<file path="src/rtl/rr_arbiter_8.sv">
// Eight-way round-robin arbiter with registered one-hot grant, binary index
// and a per-tenure hold counter that bounds ownership while others wait.
module rr_arbiter_8 #(
   parameter int unsigned MAX_HOLD = 15,
   parameter int unsigned CNT_W    = 4
) (
   input  logic             clk,
   input  logic             rst_n,
   input  logic [7:0]       req,
   output logic [7:0]       gnt,
   output logic [2:0]       gnt_idx,
   output logic             gnt_valid,
   output logic [CNT_W-1:0] hold_cnt
);

   typedef enum logic {
      IDLE  = 1'b0,
      GRANT = 1'b1
   } state_t;

   localparam logic [CNT_W-1:0] HOLD_LAST = CNT_W'((MAX_HOLD == 0) ? 0 : MAX_HOLD - 1);

   state_t           state_q, state_d;
   logic [7:0]       gnt_q, gnt_d;
   logic [2:0]       idx_q, idx_d;
   logic             valid_q, valid_d;
   logic [CNT_W-1:0] hold_q, hold_d;
   logic [2:0]       ptr_q, ptr_d;

   logic [7:0]       pick_req;
   logic [2:0]       pick_ptr;
   logic             pick_found;
   logic [2:0]       pick_idx;
   logic             owner_req;
   logic [7:0]       others;
   logic             timeout_hit;

   // First set bit of r in the order p+1, p+2, ..., p+8 (mod 8).
   function automatic logic [3:0] rr_pick(input logic [7:0] r, input logic [2:0] p);
      logic [3:0] res;
      logic [2:0] i;
      res = '0;
      for (int unsigned k = 1; k <= 8; k++) begin
         i = p + 3'(k);
         if (!res[3] && r[i]) begin
            res = {1'b1, i};
         end
      end
      return res;
   endfunction

   always_comb begin
      owner_req   = req[idx_q];
      others      = req & ~gnt_q;
      timeout_hit = (MAX_HOLD != 0) && (hold_q == HOLD_LAST);

      // A single search serves all cases: in GRANT the owner sits at ptr
      // (lowest priority) and is masked out when it is still requesting.
      pick_req = req;
      pick_ptr = ptr_q;
      if (state_q == GRANT) begin
         pick_req = owner_req ? others : req;
         pick_ptr = idx_q;
      end
      {pick_found, pick_idx} = rr_pick(pick_req, pick_ptr);
   end

   always_comb begin
      state_d = state_q;
      gnt_d   = gnt_q;
      idx_d   = idx_q;
      valid_d = valid_q;
      hold_d  = hold_q;
      ptr_d   = ptr_q;

      unique case (state_q)
         IDLE: begin
            if (pick_found) begin
               state_d = GRANT;
               gnt_d   = 8'b1 << pick_idx;
               idx_d   = pick_idx;
               valid_d = 1'b1;
               hold_d  = '0;
               ptr_d   = pick_idx;
            end
         end
         GRANT: begin
            if (!owner_req || (timeout_hit && (others != '0))) begin
               if (pick_found) begin
                  gnt_d   = 8'b1 << pick_idx;
                  idx_d   = pick_idx;
                  valid_d = 1'b1;
                  hold_d  = '0;
                  ptr_d   = pick_idx;
               end else begin
                  state_d = IDLE;
                  gnt_d   = '0;
                  valid_d = 1'b0;
                  hold_d  = '0;
               end
            end else if (timeout_hit) begin
               hold_d = '0;
            end else if (hold_q != '1) begin
               hold_d = hold_q + 1'b1;
            end
         end
         default: begin
            state_d = IDLE;
         end
      endcase
   end

   always_ff @(posedge clk) begin
      if (!rst_n) begin
         state_q <= IDLE;
         gnt_q   <= '0;
         idx_q   <= '0;
         valid_q <= 1'b0;
         hold_q  <= '0;
         ptr_q   <= 3'd7;
      end else begin
         state_q <= state_d;
         gnt_q   <= gnt_d;
         idx_q   <= idx_d;
         valid_q <= valid_d;
         hold_q  <= hold_d;
         ptr_q   <= ptr_d;
      end
   end

   assign gnt       = gnt_q;
   assign gnt_idx   = idx_q;
   assign gnt_valid = valid_q;
   assign hold_cnt  = hold_q;

   a_onehot0 : assert property (@(posedge clk) disable iff (!rst_n) $onehot0(gnt_q));
   a_valid   : assert property (@(posedge clk) disable iff (!rst_n) valid_q == (gnt_q != '0));
   a_index   : assert property (@(posedge clk) disable iff (!rst_n)
                                valid_q |-> (gnt_q == (8'b1 << idx_q)));

endmodule

</file>
<file path="config.mk">
export PLATFORM = ihp-sg13g2
export DESIGN_NAME = rr_arbiter_8
export DESIGN_NICKNAME = d
export VERILOG_FILES = /design/src/rtl/rr_arbiter_8.sv
export SDC_FILE = /design/constraint.sdc
export NUM_CORES = 1
export LEC_CHECK = 0
export BUFFER_PORTS_ARGS = -buffer_cell sg13g2_buf_2
export CORE_ASPECT_RATIO = 0.6
export CORE_UTILIZATION = 45
export CTS_CLUSTER_DIAMETER = 120
export DETAILED_ROUTE_END_ITERATION = 10
export SETUP_SLACK_MARGIN = 0.15
export SYNTH_ARGS = -nofsm -noshare
export SYNTH_HDL_FRONTEND = slang
export SYNTH_SLANG_ARGS = --single-unit
</file>
<file path="constraint.sdc">
create_clock -name clk -period 2.4 [get_ports clk]
set_input_delay 0.24 -clock clk [delete_from_list [all_inputs] [get_ports clk]]
set_output_delay 0.24 -clock clk [all_outputs]
set_load 0.03 [all_outputs]
</file>
<file path="ihp-sg13g2_excerpts/config.mk">
# From ihp-sg13g2/config.mk (excerpt)
# The design's config.mk overrides what is set with ?=.
export DONT_USE_CELLS += \
sg13g2_lgcp_1 \
sg13g2_sighold \
sg13g2_slgcp_1 \
sg13g2_dfrbp_2
export IO_PLACER_V ?= Metal2
export IO_PLACER_H ?= Metal3
export CORE_MARGIN ?= 17.5
export PLACE_DENSITY ?= 0.65
export MIN_ROUTING_LAYER    ?= Metal2
export MAX_ROUTING_LAYER    ?= Metal5
</file>
<file path="ihp-sg13g2_excerpts/tech.lef">
# From ihp-sg13g2/lef/sg13g2_tech.lef (excerpt)
LAYER Metal2
  TYPE ROUTING ;
  DIRECTION VERTICAL ;
  PITCH 0.48 ;
  WIDTH 0.20 ;
END Metal2
LAYER Metal3
  TYPE ROUTING ;
  DIRECTION HORIZONTAL ;
  PITCH 0.42 ;
  WIDTH 0.20 ;
END Metal3
LAYER Metal4
  TYPE ROUTING ;
  DIRECTION VERTICAL ;
  PITCH 0.48 ;
  WIDTH 0.20 ;
END Metal4
LAYER Metal5
  TYPE ROUTING ;
  DIRECTION HORIZONTAL ;
  PITCH 0.42 ;
  WIDTH 0.20 ;
END Metal5
# From ihp-sg13g2/lef/sg13g2_stdcell.lef (excerpt)
SITE CoreSite
  CLASS CORE ;
  SIZE 0.48 BY 3.78 ;
END CoreSite
</file>
<file path="ihp-sg13g2_excerpts/setRC.tcl">
# From ihp-sg13g2/setRC.tcl (excerpt)
# kohm/um and pF/um, for estimates until the routed wires are extracted.
set_layer_rc -layer Metal2 -resistance 2.53519E-03 -capacitance 1.69121E-04
set_layer_rc -layer Metal3 -resistance 1.54329E-03 -capacitance 1.82832E-04
set_layer_rc -layer Metal4 -resistance 6.31424E-04 -capacitance 1.66454E-04
set_layer_rc -layer Metal5 -resistance 6.84051E-04 -capacitance 8.57431E-05
set_wire_rc -signal -resistance 2.07259E-03 -capacitance 1.73072E-04
set_wire_rc -clock -resistance 2.48603E-03 -capacitance 1.44812E-04
</file>
<file path="ihp-sg13g2_excerpts/cells.lib">
/* Parts of the Liberty data used for synthesis and timing (excerpt, values as in the source). It
   holds, for a selection of cell families, the type with the most total area after synthesis of the
   first run. It also covers part of the worst setup path after synthesis of the first run. Delay
   tables are given for some arcs of that path, cut to the rows and columns near its slews and
   loads. Of an arc's conditions, only those that set its delay on the path are kept. Other cells,
   attributes and tables are omitted. */
/* ihp-sg13g2/lib/sg13g2_stdcell_typ_1p20V_25C.lib */
library (sg13g2_stdcell_typ_1p20V_25C) {
  delay_model : table_lookup;
  capacitive_load_unit (1,pf);
  leakage_power_unit : "1pW";
  time_unit : "1ns";
  voltage_unit : "1V";
  nom_temperature : 25;
  nom_voltage : 1.2;
  operating_conditions (sg13g2_stdcell_typ_1p20V_25C) {
    process : 1;
    temperature : 25;
    voltage : 1.2;
  }
  lu_table_template (TIMING_DELAY_7x7ds1) {
    variable_1 : input_net_transition;
    variable_2 : total_output_net_capacitance;
  }
  cell (sg13g2_dfrbpq_1) {
    area : 48.9888;
    cell_leakage_power : 510.516;
    pin (Q) {
      direction : "output";
      function : "IQ";
      max_capacitance : 0.3;
    }
    pin (CLK) {
      direction : "input";
      capacitance : 0.00276968;
      rise_capacitance : 0.00296935;
      fall_capacitance : 0.00253673;
    }
    pin (D) {
      direction : "input";
      capacitance : 0.00141962;
      rise_capacitance : 0.00140953;
      fall_capacitance : 0.00142972;
    }
    pin (RESET_B) {
      direction : "input";
      capacitance : 0.00508666;
      rise_capacitance : 0.00509659;
      fall_capacitance : 0.00507838;
    }
    ff (IQ,IQN) {
      clear : "RESET_B'";
      clocked_on : "CLK";
      next_state : "D";
    }
  }
  cell (sg13g2_mux4_1) {
    area : 38.1024;
    cell_leakage_power : 464.975;
    pin (X) {
      direction : "output";
      function : "(A0*(!S0*!S1))+(A1*(S0*!S1))+(A2*(!S0*S1))+(A3*(S0*S1))";
      max_capacitance : 0.3;
      timing () {
        related_pin : "S0";
        timing_sense : negative_unate;
        timing_type : combinational;
        when : "(A2 * !A3 * S1)";
        cell_fall (TIMING_DELAY_7x7ds1) {
          index_1 ("0.0966, 0.174");
          index_2 ("0.001, 0.0234");
          values ( \
            "0.234428, 0.315231", \
            "0.259685, 0.3404" \
          );
        }
      }
    }
    pin (A0) {
      direction : "input";
      capacitance : 0.0027824;
      rise_capacitance : 0.00282588;
      fall_capacitance : 0.00273892;
    }
    pin (A1) {
      direction : "input";
      capacitance : 0.00275974;
      rise_capacitance : 0.00280055;
      fall_capacitance : 0.00271894;
    }
    pin (A2) {
      direction : "input";
      capacitance : 0.00278105;
      rise_capacitance : 0.0028228;
      fall_capacitance : 0.0027393;
    }
    pin (A3) {
      direction : "input";
      capacitance : 0.00284281;
      rise_capacitance : 0.00288339;
      fall_capacitance : 0.00280222;
    }
    pin (S0) {
      direction : "input";
      capacitance : 0.00824878;
      rise_capacitance : 0.00983066;
      fall_capacitance : 0.0066669;
    }
    pin (S1) {
      direction : "input";
      capacitance : 0.00501805;
      rise_capacitance : 0.0050733;
      fall_capacitance : 0.0049628;
    }
  }
  cell (sg13g2_nand4_1) {
    area : 10.8864;
    pin (Y) {
      direction : "output";
      function : "!(A*B*C*D)";
      max_capacitance : 0.3;
      timing () {
        related_pin : "B";
        timing_sense : negative_unate;
        timing_type : combinational;
        cell_fall (TIMING_DELAY_7x7ds1) {
          index_1 ("0.0186, 0.0966");
          index_2 ("0.001, 0.0234");
          values ( \
            "0.0712232, 0.249198", \
            "0.0971045, 0.281225" \
          );
        }
      }
    }
    pin (A) {
      direction : "input";
      capacitance : 0.00287103;
      rise_capacitance : 0.00290247;
      fall_capacitance : 0.00283958;
    }
    pin (B) {
      direction : "input";
      capacitance : 0.00301034;
      rise_capacitance : 0.00310698;
      fall_capacitance : 0.00291369;
    }
    pin (C) {
      direction : "input";
      capacitance : 0.00302907;
      rise_capacitance : 0.00313842;
      fall_capacitance : 0.00291972;
    }
    pin (D) {
      direction : "input";
      capacitance : 0.00299934;
      rise_capacitance : 0.00312127;
      fall_capacitance : 0.00287742;
    }
  }
  cell (sg13g2_o21ai_1) {
    area : 9.072;
    cell_leakage_power : 126.64;
    pin (Y) {
      direction : "output";
      function : "!((A1+A2)*B1)";
      max_capacitance : 0.3;
      timing () {
        related_pin : "A2";
        timing_sense : negative_unate;
        timing_type : combinational;
        cell_rise (TIMING_DELAY_7x7ds1) {
          index_1 ("0.0186, 0.0966");
          index_2 ("0.001, 0.0234");
          values ( \
            "0.0584838, 0.216364", \
            "0.0878974, 0.251992" \
          );
        }
      }
    }
    pin (A1) {
      direction : "input";
      capacitance : 0.00337155;
      rise_capacitance : 0.00346418;
      fall_capacitance : 0.00327892;
    }
    pin (A2) {
      direction : "input";
      capacitance : 0.0033406;
      rise_capacitance : 0.00352754;
      fall_capacitance : 0.00315366;
    }
    pin (B1) {
      direction : "input";
      capacitance : 0.00320963;
      rise_capacitance : 0.00329962;
      fall_capacitance : 0.00311964;
    }
  }
  cell (sg13g2_or4_1) {
    area : 14.5152;
    pin (X) {
      direction : "output";
      function : "(A+B+C+D)";
      max_capacitance : 0.3;
      timing () {
        related_pin : "C";
        timing_sense : positive_unate;
        timing_type : combinational;
        cell_fall (TIMING_DELAY_7x7ds1) {
          index_1 ("0.0186, 0.0966");
          index_2 ("0.001, 0.0234");
          values ( \
            "0.166238, 0.252877", \
            "0.191865, 0.279143" \
          );
        }
      }
    }
    pin (A) {
      direction : "input";
      capacitance : 0.00258785;
      rise_capacitance : 0.00260102;
      fall_capacitance : 0.00257468;
    }
    pin (B) {
      direction : "input";
      capacitance : 0.00249715;
      rise_capacitance : 0.00253225;
      fall_capacitance : 0.00246206;
    }
    pin (C) {
      direction : "input";
      capacitance : 0.00246439;
      rise_capacitance : 0.00251537;
      fall_capacitance : 0.00241342;
    }
    pin (D) {
      direction : "input";
      capacitance : 0.00238229;
      rise_capacitance : 0.00248657;
      fall_capacitance : 0.00227801;
    }
  }
}
</file>
# Word level (Yosys, flattened, before mapping)

Index checks and enable logic that the tools add are counted.

$add $sub $neg: 8
Order comparisons: 9
Equality and inequality tests: 5
Shift-type cells: 1
Multiplexer cells: 50
Bitwise logic cells: 3
Reduce and logical (&&, ||, !) cells: 20

Operators by type and width:

| cell                                                                 | count |
|---|---|
| 4-bit two-way mux                                                    | 12 |
| 8-bit two-way mux                                                    | 5 |
| 3-bit by 4-bit < comparator with 1-bit output, second input constant | 9 |
| 1-bit binary-select mux with 3-bit select                            | 9 |
| 8-bit case mux with 2 select lines                                   | 1 |
| 3-bit two-way mux                                                    | 5 |
| 1-bit two-way mux                                                    | 13 |
| 3-bit adder, second input constant                                   | 4 |
| 3-bit case mux with 2 select lines                                   | 2 |
| 8-bit bitwise AND                                                    | 1 |
| 1-bit logical AND                                                    | 8 |
| 1-bit logical NOT                                                    | 8 |
| 8-bit NOT                                                            | 1 |
| 4-bit case mux with 2 select lines                                   | 1 |
| 8-bit nonzero test                                                   | 1 |
| 1-bit by 3-bit << shifter with 8-bit output, first input constant    | 1 |
| 3-bit by 2-bit adder with 3-bit output, second input constant        | 2 |
| 4-bit by 1-bit adder with 4-bit output, second input constant        | 1 |
| 4-bit equality test, second input constant                           | 1 |
| 4-bit by 1-bit != test with 1-bit output, second input constant      | 1 |
| 4-bit != test, second input constant                                 | 1 |
| 1-bit case mux with 2 select lines                                   | 2 |
| 2-bit AND reduction                                                  | 2 |
| 3-bit by 1-bit adder with 3-bit output, second input constant        | 1 |
| other kinds (4)                                                      | 4 |

Register bits: 20
Input bits: 10
Output and inout port bits: 16
Logic and storage cells: 102

# Longest topological paths before layout

Gate-level depths: netlist of the first run.

Depth in word-level cells: 32
Gate-level depth with buffers: 15

# Worst setup path before layout of the first run

No wires, ideal clock.

Path kind: register to register
From: reg idx_q[0] (netlist: gnt_idx[0])
To: reg gnt_q[5] (netlist: gnt[5])
Data arrival time: 2.163 ns
Path slack: 0.107 ns
Cell stages (with the launch flop): 14
Cells stage by stage: dfrbpq_1 mux2_1 buf_4 buf_4 nand2_1 xnor2_1 buf_2 mux4_1 and4_1 or4_1 nand4_1 nand4_1 nand2b_1 o21ai_1

Word-level cells in the longest chain between the ends: 32
Elaborated cells between the ends (all ways): 60

Ends and longest elaborated chain:

| item                                        | line   | RTL |
|---|---|---|
| start: declaration                          | 25     | `logic [2:0] idx_q, idx_d;` |
| start signal: assignment                    | 124    | `idx_q <= idx_d;` |
| 1-bit binary-select mux with 3-bit select   | 53     | `owner_req = req[idx_q];` |
| 1-bit two-way mux (not written as such)     | 53     |  |
| 8-bit two-way mux                           | 62     | `pick_req = owner_req ? others : req;` |
| 8-bit two-way mux                           | 61     | `if (state_q == GRANT) begin` |
| 1-bit binary-select mux with 3-bit select   | 45     | `if (!res[3] && r[i]) begin` |
| 1-bit two-way mux (not written as such)     | 45     |  |
| 4-bit two-way mux                           | 45     |  |
| 1-bit logical NOT                           | 45     |  |
| [... 16 more ...]                           | n/a    |  |
| 4-bit two-way mux                           | 45     |  |
| 1-bit logical NOT                           | 45     |  |
| 1-bit logical AND                           | 45     |  |
| 4-bit two-way mux                           | 45     |  |
| 1-bit by 3-bit << shifter with 8-bit output | 80, 90 |  |
| 8-bit two-way mux                           | 89     | `if (pick_found) begin` |
| 8-bit two-way mux                           | 88     | `if (!owner_req \|\| (timeout_hit && (others != '0))) begin` |
| 8-bit case mux with 2 select lines          | 76     | `unique case (state_q)` |
| end signal: assignment                      | 123    | `gnt_q <= gnt_d;` |
| end: declaration                            | 24     | `logic [7:0] gnt_q, gnt_d;` |

Several ways; a longest one is shown, not always the timed one. The select of a mux whose other input is x is not followed.
A chain may end at the register's enable or synchronous reset.

# Final worst setup path of the first run

From: reg idx_q[2] (netlist: gnt_idx[2])
To: reg gnt_q[1] (netlist: gnt[1])

Same word-level chain as after synthesis.

# Use of the excerpt's cells after synthesis of the first run

Cells by type:

| cell             | count | area of all instances (um^2) |
|---|---|---|
| dfrbpq_1         | 20    | 979.8 |
| mux4_1           | 12    | 457.2 |
| o21ai_1          | 34    | 308.4 |
| nand4_1          | 7     | 76.2 |
| or4_1            | 4     | 58.1 |
| other types (30) | 228   | 2436.5 |
| all cells        | 305   | 4316.2 |

# Worst setup path after synthesis of the first run, arc by arc

No wires, ideal clock.

Path kind: register to register
Clock arrival at the launching flip-flop: 0.0000 ns

Arcs:

| cell     | timing arc | transitions  | input slew (ns) | load capacitance (pF) | arc delay (ns) | output arrival (ns) |
|---|---|---|---|---|---|---|
| dfrbpq_1 | CLK -> Q   | rise -> rise | 0.0000          | 0.0555                | 0.3018         | 0.3018 |
| mux2_1   | A1 -> X    | rise -> rise | 0.2318          | 0.0039                | 0.1507         | 0.4525 |
| buf_4    | A -> X     | rise -> rise | 0.0446          | 0.0457                | 0.1215         | 0.5740 |
| buf_4    | A -> X     | rise -> rise | 0.0623          | 0.0420                | 0.1280         | 0.7019 |
| nand2_1  | B -> Y     | rise -> fall | 0.0592          | 0.0103                | 0.0893         | 0.7912 |
| xnor2_1  | B -> Y     | fall -> rise | 0.0759          | 0.0176                | 0.1705         | 0.9617 |
| buf_2    | A -> X     | rise -> rise | 0.1762          | 0.0478                | 0.1923         | 1.1541 |
| mux4_1   | S0 -> X    | rise -> fall | 0.1076          | 0.0024                | 0.2432         | 1.3973 |
| and4_1   | C -> X     | fall -> fall | 0.0372          | 0.0086                | 0.1022         | 1.4995 |
| or4_1    | C -> X     | fall -> fall | 0.0410          | 0.0029                | 0.1810         | 1.6805 |
| nand4_1  | C -> Y     | fall -> rise | 0.0419          | 0.0031                | 0.0492         | 1.7297 |
| nand4_1  | B -> Y     | rise -> fall | 0.0439          | 0.0173                | 0.2105         | 1.9402 |
| nand2b_1 | A_N -> Y   | fall -> fall | 0.2216          | 0.0063                | 0.1464         | 2.0866 |
| o21ai_1  | A2 -> Y    | fall -> rise | 0.0577          | 0.0014                | 0.0762         | 2.1628 |

Data arrival time: 2.1628 ns
Required time: 2.2702 ns
Path slack: 0.1074 ns

==> results of run 1 <==
==> power by group through the flow <==
stage               sequential (mW)  combinational [mW]  clock, mW
floorplan                     0.745                1.40          0
global placement              0.696                2.00          0
detailed placement            0.699                2.00          0
CTS                           0.694                2.04      0.175
global route                  0.712                2.48      0.193
finish                        0.697                2.33      0.173
==> cell families (layout without fill, tap and decap cells) <==
logic type	Yosys count	count (layout)	share of synthesized area
flops	20	20	0.227
compound gates	94	94	0.227
other cells	1	20	0.00168
mux	36	36	0.207
buf+inv	30	123	0.0681
simple gates	119	119	0.253
xor+xnor	5	5	0.0168
==> layer usage <==
layer / vias up / GRT usage / share of wire
Metal1: 1354 / - / -
Metal2: 1259 / 0.164 / 0.43
Metal3: 88 / 0.170 / 0.53
Metal4: 6 / 0 / 0.032
Metal5: - / 0 / 0.0044
==> cell type report <==
class	instances	area [um^2]	share of cell area
repair buffers	104	969	0.180
inverters	11	59.9	0.0111
clock buffers	8	94.3	0.0175
multi-input cells	254	3140	0.582
tie cells	20	145	0.0269
flip-flops and latches	20	983	0.182
==> how the worst max path moves through the flow <==
stage / from / endpoint / slack [ns] / depth (start not counted)
floorplan: gnt_idx[0] / gnt[5] / 0.20 / 13
global placement: req[5] / gnt[0] / 0.06 / 13
detailed placement: req[5] / gnt[2] / 0.009 / 13
CTS: gnt_idx[0] / gnt[1] / 0.15 / 12
global route: gnt_idx[2] / gnt[1] / -0.08 / 14
finish: gnt_idx[2] / gnt[1] / 0.08 / 15
==> flip-flops by register name (all words and copies together) (netlist names) <==
name / flops
gnt_idx: 3
state_q: 1
hold_cnt: 4
gnt: 8
gnt_valid: 1
ptr_q: 3
==> cells in the mapped netlist (all sizes together) <==
| cell type | number |
|---|---|
| nand3b | 1 |
| nand2 | 40 |
| or2 | 7 |
| xor2 | 1 |
| dfrbpq | 20 |
| nor4 | 1 |
| or4 | 4 |
| mux2 | 24 |
| inv | 11 |
| a221oi | 8 |
| and4 | 3 |
| or3 | 5 |
| mux4 | 12 |
| nor2b | 5 |
| tiehi | 1 |
| nor3 | 6 |
| a21oi | 34 |
| xnor2 | 4 |
| and2 | 5 |
| a21o | 11 |
| buf | 19 |
| nand3 | 8 |
| o21ai | 34 |
| nor2 | 13 |
| nand2b | 14 |
| a22oi | 7 |
| nand4 | 7 |
==> critical path, stage by stage, from the launching register on <==
cell and delay [ns]:
dfrbpq_2 0.23, mux2_1 0.19, o21ai_1 0.17, buf_2 0.15, nand2b_2 0.10, o21ai_1 0.12
buf_1 0.11, buf_1 0.07, mux4_1 0.20, and4_1 0.11, or4_1 0.20, nand4_1 0.06
nand4_1 0.16, buf_8 0.13, nand2b_1 0.10, o21ai_1 0.10
==> what timing repair did <==
| item | 4_1_cts | 5_1_grt |
|---|---|---|
| setup buffers | 4 | 33 |
| pin swaps | 4 | 37 |
| endpoints found under the setup margin | 17 | 19 |
| resized for setup | 11 | 36 |
| hold buffers | 0 | 0 |
==> metrics.csv, run 1 <==
stage,metric,value,unit
power_and_ir_drop,Psw,1.41,mW
route,DRT Wirelength,11400,um
clock_tree,CTS tree,done,
die,Tap Count,0,
cells_and_area,nets,426,
worst_setup_path,Critical Path AT,2.39,ns
synth,sequential area share after synthesis,0.227,
route,WL Metal2,4920,um
route,drt wl/cell,27.3,um
placement,placed instance area,0.00483,mm^2
global_routing,initial antenna violation count,0,
timing,setup TNS,0,ns
global_routing,vias in the first global route,2743,
die,Die X,161,um
timing,max_slew headroom,0.805,
clock_tree,H-tree Lvls,2,
global_routing,GR Overflow Total,0,
worst_setup_path,critical-path maximum fanout,6,
timing,Slew Limit Fails,0,
timing,worst-margin pin slew,0.489,ns
flow_run,Max Cap Violations,0,
cells_and_area,share of cells above drive strength 1,0.225,
cells_and_area,Fillers,521,
min_path,worst hold start,rst_n,
global_routing,pin count of the biggest net entering global routing,9,
worst_setup_path,CP Capture Type,register,
global_routing,first-pass GRT wire length,17500,um
cells_and_area,fin util,0.597,
power_and_ir_drop,Pleak,255,nW
cells_and_area,# diodes,0,
timing,Final min period,2.32,ns
power_and_ir_drop,Comb pwr share,0.728,
synth,synthesized area per cell,14.2,um^2
worst_setup_path,reg-to-reg startpoint,gnt_idx[2],
timing,Final Hold Fails,0,
clock_tree,CTS root buf,buf_4,
worst_setup_path,reg2reg setup slack,0.08,ns
die,row count,19,
clock_tree,Max clock buf depth,2,
min_path,worst min path class,input port to register,
cells_and_area,Finished Cell Area,0.00539,mm^2
global_routing,Total GRT Usage,0.0841,
power_and_ir_drop,Power Total,3.20,mW
cells_and_area,"commonest non-fill, non-tap cells in the layout","buf_1 (59), buf_2 (38), o21ai_1 (34)",
route,Initial DRT Pass Iterations,4,
route,Iteration-0 DRC Markers,157,
route,DR DRC count,0,
die,io pins,26,
worst_setup_path,Setup CP Type,register to register,
route,post-route ant nets,0,
power_and_ir_drop,Max IR drop VDD,0.0115,V
synth,Yosys Warn Count,1,
cells_and_area,area grow syn2layout,24.8,%
timing,Final Skew,0.00642,ns
synth,synth unique cells,35,
timing,Final WS setup,0.0770,ns
cells_and_area,final cell count without fillers,417,
route,Vias/cell,6.49,
min_path,Hold Crit Depth,3,
status,status,"finished, final reports clean",
route,Metal3 routed WL,6040,um
die,Initial Utilization,0.478,
power_and_ir_drop,Int Pwr,1.79,mW
synth,top-area cell type share of the netlist area,0.227,
timing,Worst Hold Slack,0.229,ns
route,Routed Metal4 length,367,um
route,routed via count,2707,
synth,top cell type by total area after synthesis,dfrbpq_1,
clock_tree,worst skew pair latency,0.19,ns
clock_tree,clock sink total,20,
synth,Yosys reg bits,20,
placement,Placed Cells,372,
placement,Place WS,0.00919,ns
worst_setup_path,Worst setup SP type,register,
synth,most area-consuming cells after synthesis,"dfrbpq_1 (23%), mux4_1 (11%), mux2_1 (10%)",
placement,gpl congestion,0.533,
worst_setup_path,reg-to-reg endpoint,gnt[1],
placement,Port Buffers,25,
timing,final setup fails,0,
power_and_ir_drop,clock network power share,0.054,
synth,Mapped Area,0.00432,mm^2
timing,pins over their fanout limit,0,
worst_setup_path,R2R depth,15,
die,Core Area,0.00903,mm^2
timing,RSZ-0062 raised after global routing,yes,
timing,Final period util,0.968,
min_path,Hold EP,state_q,
die,die height,111,um
power_and_ir_drop,Net Sw Frac,0.440,
timing,f_max,0.430,GHz
die,die area,0.0179,mm^2
clock_tree,"Reg clk slew, reported paths",0.05,ns
synth,Syn Inst Count,305,
placement,DP Wirelength,8950,um
power_and_ir_drop,PwrDens,594,mW/mm^2
worst_setup_path,Worst EP required,2.46,ns
power_and_ir_drop,Flop pwr share,0.218,
clock_tree,total CTS buffers,5,
cells_and_area,"most common cell after layout, fill and taps aside",buf_1,
Note: power is estimated with default switching activity, not from simulation.
==> run 2: changes to the inputs <==
- CORE_UTILIZATION: 45 -> 56
- PLACE_DENSITY: default -> 0.76
==> run 2 against run 1 <==
Against the previous run: hold slack better by 0.022 ns; utilization grew 13 points; wire length decreased by 4.4%; sequential share of layout area is 0.51 points higher; final cell count down 1.9%; via count increased by 0.22%; setup slack better by 0.053 ns; power down 2.1%; design area is 2.6% lower; critical path depth is 1 lower; die area decreased by 15%; highest routed layer unchanged.
==> metrics.csv, run 2 (same netlist as run 1, synthesis figures left out) <==
stage,metric,value,unit,change
worst_setup_path,Setup CP Type,register to register,,unchanged
flow_run,Max Cap Violations,0,,unchanged
clock_tree,total CTS buffers,5,,unchanged
min_path,worst min path class,input port to register,,unchanged
clock_tree,Max clock buf depth,2,,unchanged
die,io pins,26,,unchanged
worst_setup_path,Worst setup SP type,register,,unchanged
cells_and_area,Fillers,349,,was 521
global_routing,vias in the first global route,2638,,was 2743
cells_and_area,Sequential Area,985,um^2,was 983 um^2
status,status,"finished, final reports clean",,unchanged
worst_setup_path,Critical Path AT,2.35,ns,was 2.39 ns
timing,Final min period,2.27,ns,was 2.32 ns
worst_setup_path,Worst path max stage delay,0.25,ns,was 0.23 ns
cells_and_area,# diodes,0,,unchanged
clock_tree,"Reg clk slew, reported paths",0.04,ns,was 0.05 ns
timing,pins over their fanout limit,0,,unchanged
power_and_ir_drop,PwrDens,597,mW/mm^2,was 594 mW/mm^2
route,Routed Metal4 length,594,um,was 367 um
cells_and_area,nets,418,,was 426
clock_tree,worst skew pair latency,0.20,ns,was 0.19 ns
timing,f_max,0.441,GHz,was 0.430 GHz
route,post-route ant nets,0,,unchanged
power_and_ir_drop,Max IR drop VDD,0.00788,V,was 0.0115 V
global_routing,Metal3 usage,0.180,,was 0.170
global_routing,Total GRT Usage,0.0940,,was 0.0841
cells_and_area,fin util,0.724,,was 0.597
clock_tree,CTS root buf,buf_4,,unchanged
timing,RSZ-0062 raised after global routing,yes,,unchanged
power_and_ir_drop,clock network power share,0.054,,about the same
worst_setup_path,"delay-heaviest family, CP",simple AND/OR/NAND/NOR gates,,unchanged
global_routing,initial antenna violation count,0,,unchanged
power_and_ir_drop,Net Sw Frac,0.441,,was 0.440
route,routed via count,2713,,was 2707
clock_tree,clock sink total,20,,unchanged
die,Initial Utilization,0.595,,was 0.478
route,drt wl/cell,26.6,um,was 27.3 um
timing,final setup fails,0,,unchanged
timing,worst-margin pin slew,0.385,ns,was 0.489 ns
placement,Placed Cells,369,,was 372
power_and_ir_drop,Flop pwr share,0.223,,was 0.218
worst_setup_path,most used cell along the critical path,buf_2,,was o21ai_1
die,row count,17,,was 19
clock_tree,CTS tree,done,,unchanged
die,Core Area,0.00725,mm^2,was 0.00903 mm^2
timing,Slew Limit Fails,0,,unchanged
global_routing,first-pass GRT wire length,16600,um,was 17500 um
worst_setup_path,CP Capture Type,register,,unchanged
worst_setup_path,Worst EP required,2.48,ns,was 2.46 ns
power_and_ir_drop,Comb pwr share,0.722,,was 0.728
power_and_ir_drop,Int Pwr,1.75,mW,was 1.79 mW
die,Die X,148,um,was 161 um
power_and_ir_drop,Psw,1.38,mW,was 1.41 mW
global_routing,pin count of the biggest net entering global routing,9,,unchanged
global_routing,gr busiest metal,Metal2,,was Metal3
cells_and_area,"commonest non-fill, non-tap cells in the layout","buf_1 (53), buf_2 (38), o21ai_1 (34)",,"was buf_1 (59), buf_2 (38), o21ai_1 (34)"
power_and_ir_drop,Pleak,159,nW,was 255 nW
cells_and_area,area grow syn2layout,21.6,%,was 24.8%
cells_and_area,share of cells above drive strength 1,0.210,,was 0.225
route,Vias/cell,6.63,,was 6.49
worst_setup_path,critical-path maximum fanout,8,,was 6
placement,DP Wirelength,8350,um,was 8950 um
cells_and_area,final cell count without fillers,409,,was 417
global_routing,GR Layer Usage Metal4,0.000301,,was 0
worst_setup_path,CP cell instances,nand2b_1 > and4_2 > nor4_2 > buf_2 > a21o_1 > buf_2 > mux4_1 > nand3_1 > a221oi_1 > a21oi_2 > a21oi_2 > buf_2 > or2_1 > o21ai_1,,was mux2_1 > o21ai_1 > buf_2 > nand2b_2 > o21ai_1 > buf_1 > buf_1 > mux4_1 > and4_1 > or4_1 > nand4_1 > nand4_1 > buf_8 > nand2b_1 > o21ai_1
route,Initial DRT Pass Iterations,5,,was 4
route,Metal3 routed WL,5570,um,was 6040 um
timing,Final period util,0.946,,was 0.968
route,DRT Wirelength,10900,um,was 11400 um
clock_tree,H-tree Lvls,2,,unchanged
route,DR DRC count,0,,unchanged
die,Tap Count,0,,unchanged
timing,Final Hold Fails,0,,unchanged
timing,max_slew headroom,0.846,,was 0.805
route,Iteration-0 DRC Markers,228,,was 157
global_routing,GR Overflow Total,0,,unchanged
global_routing,GRT Metal2 Usage,0.196,,was 0.164
cells_and_area,number of flip-flops under the largest register name,8,,unchanged
placement,Port Buffers,25,,unchanged
cells_and_area,Multi-input gate area,0.00311,mm^2,was 0.00314 mm^2
worst_setup_path,Critical-path top delay cell,mux4_1,,was dfrbpq_2
cells_and_area,"most common cell after layout, fill and taps aside",buf_1,,unchanged
route,WL Metal2,4640,um,was 4920 um
worst_setup_path,worst path bufs/invs,3,,was 4
die,die area,0.0153,mm^2,was 0.0179 mm^2
placement,gpl congestion,0.566,,was 0.533
timing,Final Skew,0.0100,ns,was 0.00642 ns
clock_tree,Hold Buf Count CTS,0,,unchanged
die,die height,103,um,was 111 um
run 2: changes by cell type in the layout (fill, tap and decap cells not counted), moves of 2 or more:
cell and delta:
nand2_2 -3, a21o_2 -2, nand2_1 +3, buf_1 -6
a21o_1 +2, buf_4 +2, buf_8 -4
run 2: routing by layer:
metal	up-vias	part of all wire
Metal4	8	0.055
Metal1	1331	-
Metal3	118	0.51
Metal5	-	0.0048
Metal2	1256	0.43
run 2: worst paths after layout:
| check | startpoint | slack, ns | depth (start not counted) | endpoint |
|---|---|---|---|---|
| max | gnt_idx[2] | 0.13 | 14 | gnt[6] |
| min | rst_n | 0.25 | 3 | state_q |
| max reg2reg | gnt_idx[2] | 0.13 | 14 | gnt[6] |
| min reg2reg | gnt_valid | 0.31 | 2 | gnt_valid |
run 2: final cells by class:
type,instances,share of cell area
clock buffers,8,0.0180
tie cells,20,0.0276
multi-input cells,254,0.592
flip-flops and latches,20,0.188
inverters,11,0.0114
repair buffers,96,0.164
run 2: stage by stage:
stage / TNS [ns] / setup WS, ns / hold slack, ns / cell area [um^2] / power (mW)
6_report: 0 / 0.130 / 0.251 / 5250 / 3.13
2_1_floorplan: 0 / 0.197 / 0.303 / 4460 / 2.15
5_1_grt: -0.111 / -0.0345 / 0.241 / 5250 / 3.31
3_5_place_dp: -0.146 / -0.0262 / 0.304 / 4780 / 2.65
4_1_cts: 0 / 0.158 / 0.235 / 4950 / 2.85
3_3_place_gp: 0 / 0.0413 / 0.315 / 4780 / 2.63
run 2: worst reg2reg max path, stage by stage, from the launching register on:
cell,delay [ns]
dfrbpq_2,0.23
nand2b_1,0.10
and4_2,0.14
nor4_2,0.20
buf_2,0.17
a21o_1,0.16
buf_2,0.10
mux4_1,0.25
nand3_1,0.12
a221oi_1,0.19
a21oi_2,0.07
a21oi_2,0.16
buf_2,0.13
or2_1,0.09
o21ai_1,0.06
run 2: repair_timing:
action,in CTS,in global routing
gates resized for setup,8,26
setup endpoints to repair,19,19
gates cloned,0,0
endpoints found under the hold margin,0,0
pin swaps,4,26
setup buffers,7,25
run 2: power by group through the flow:
stage	registers [mW]	logic, mW	clock network (mW)
after global routing	0.711	2.41	0.192
after detailed placement	0.699	1.95	0
final	0.700	2.26	0.171
after CTS	0.695	1.98	0.175
after floorplan	0.745	1.40	0
after global placement	0.697	1.93	0
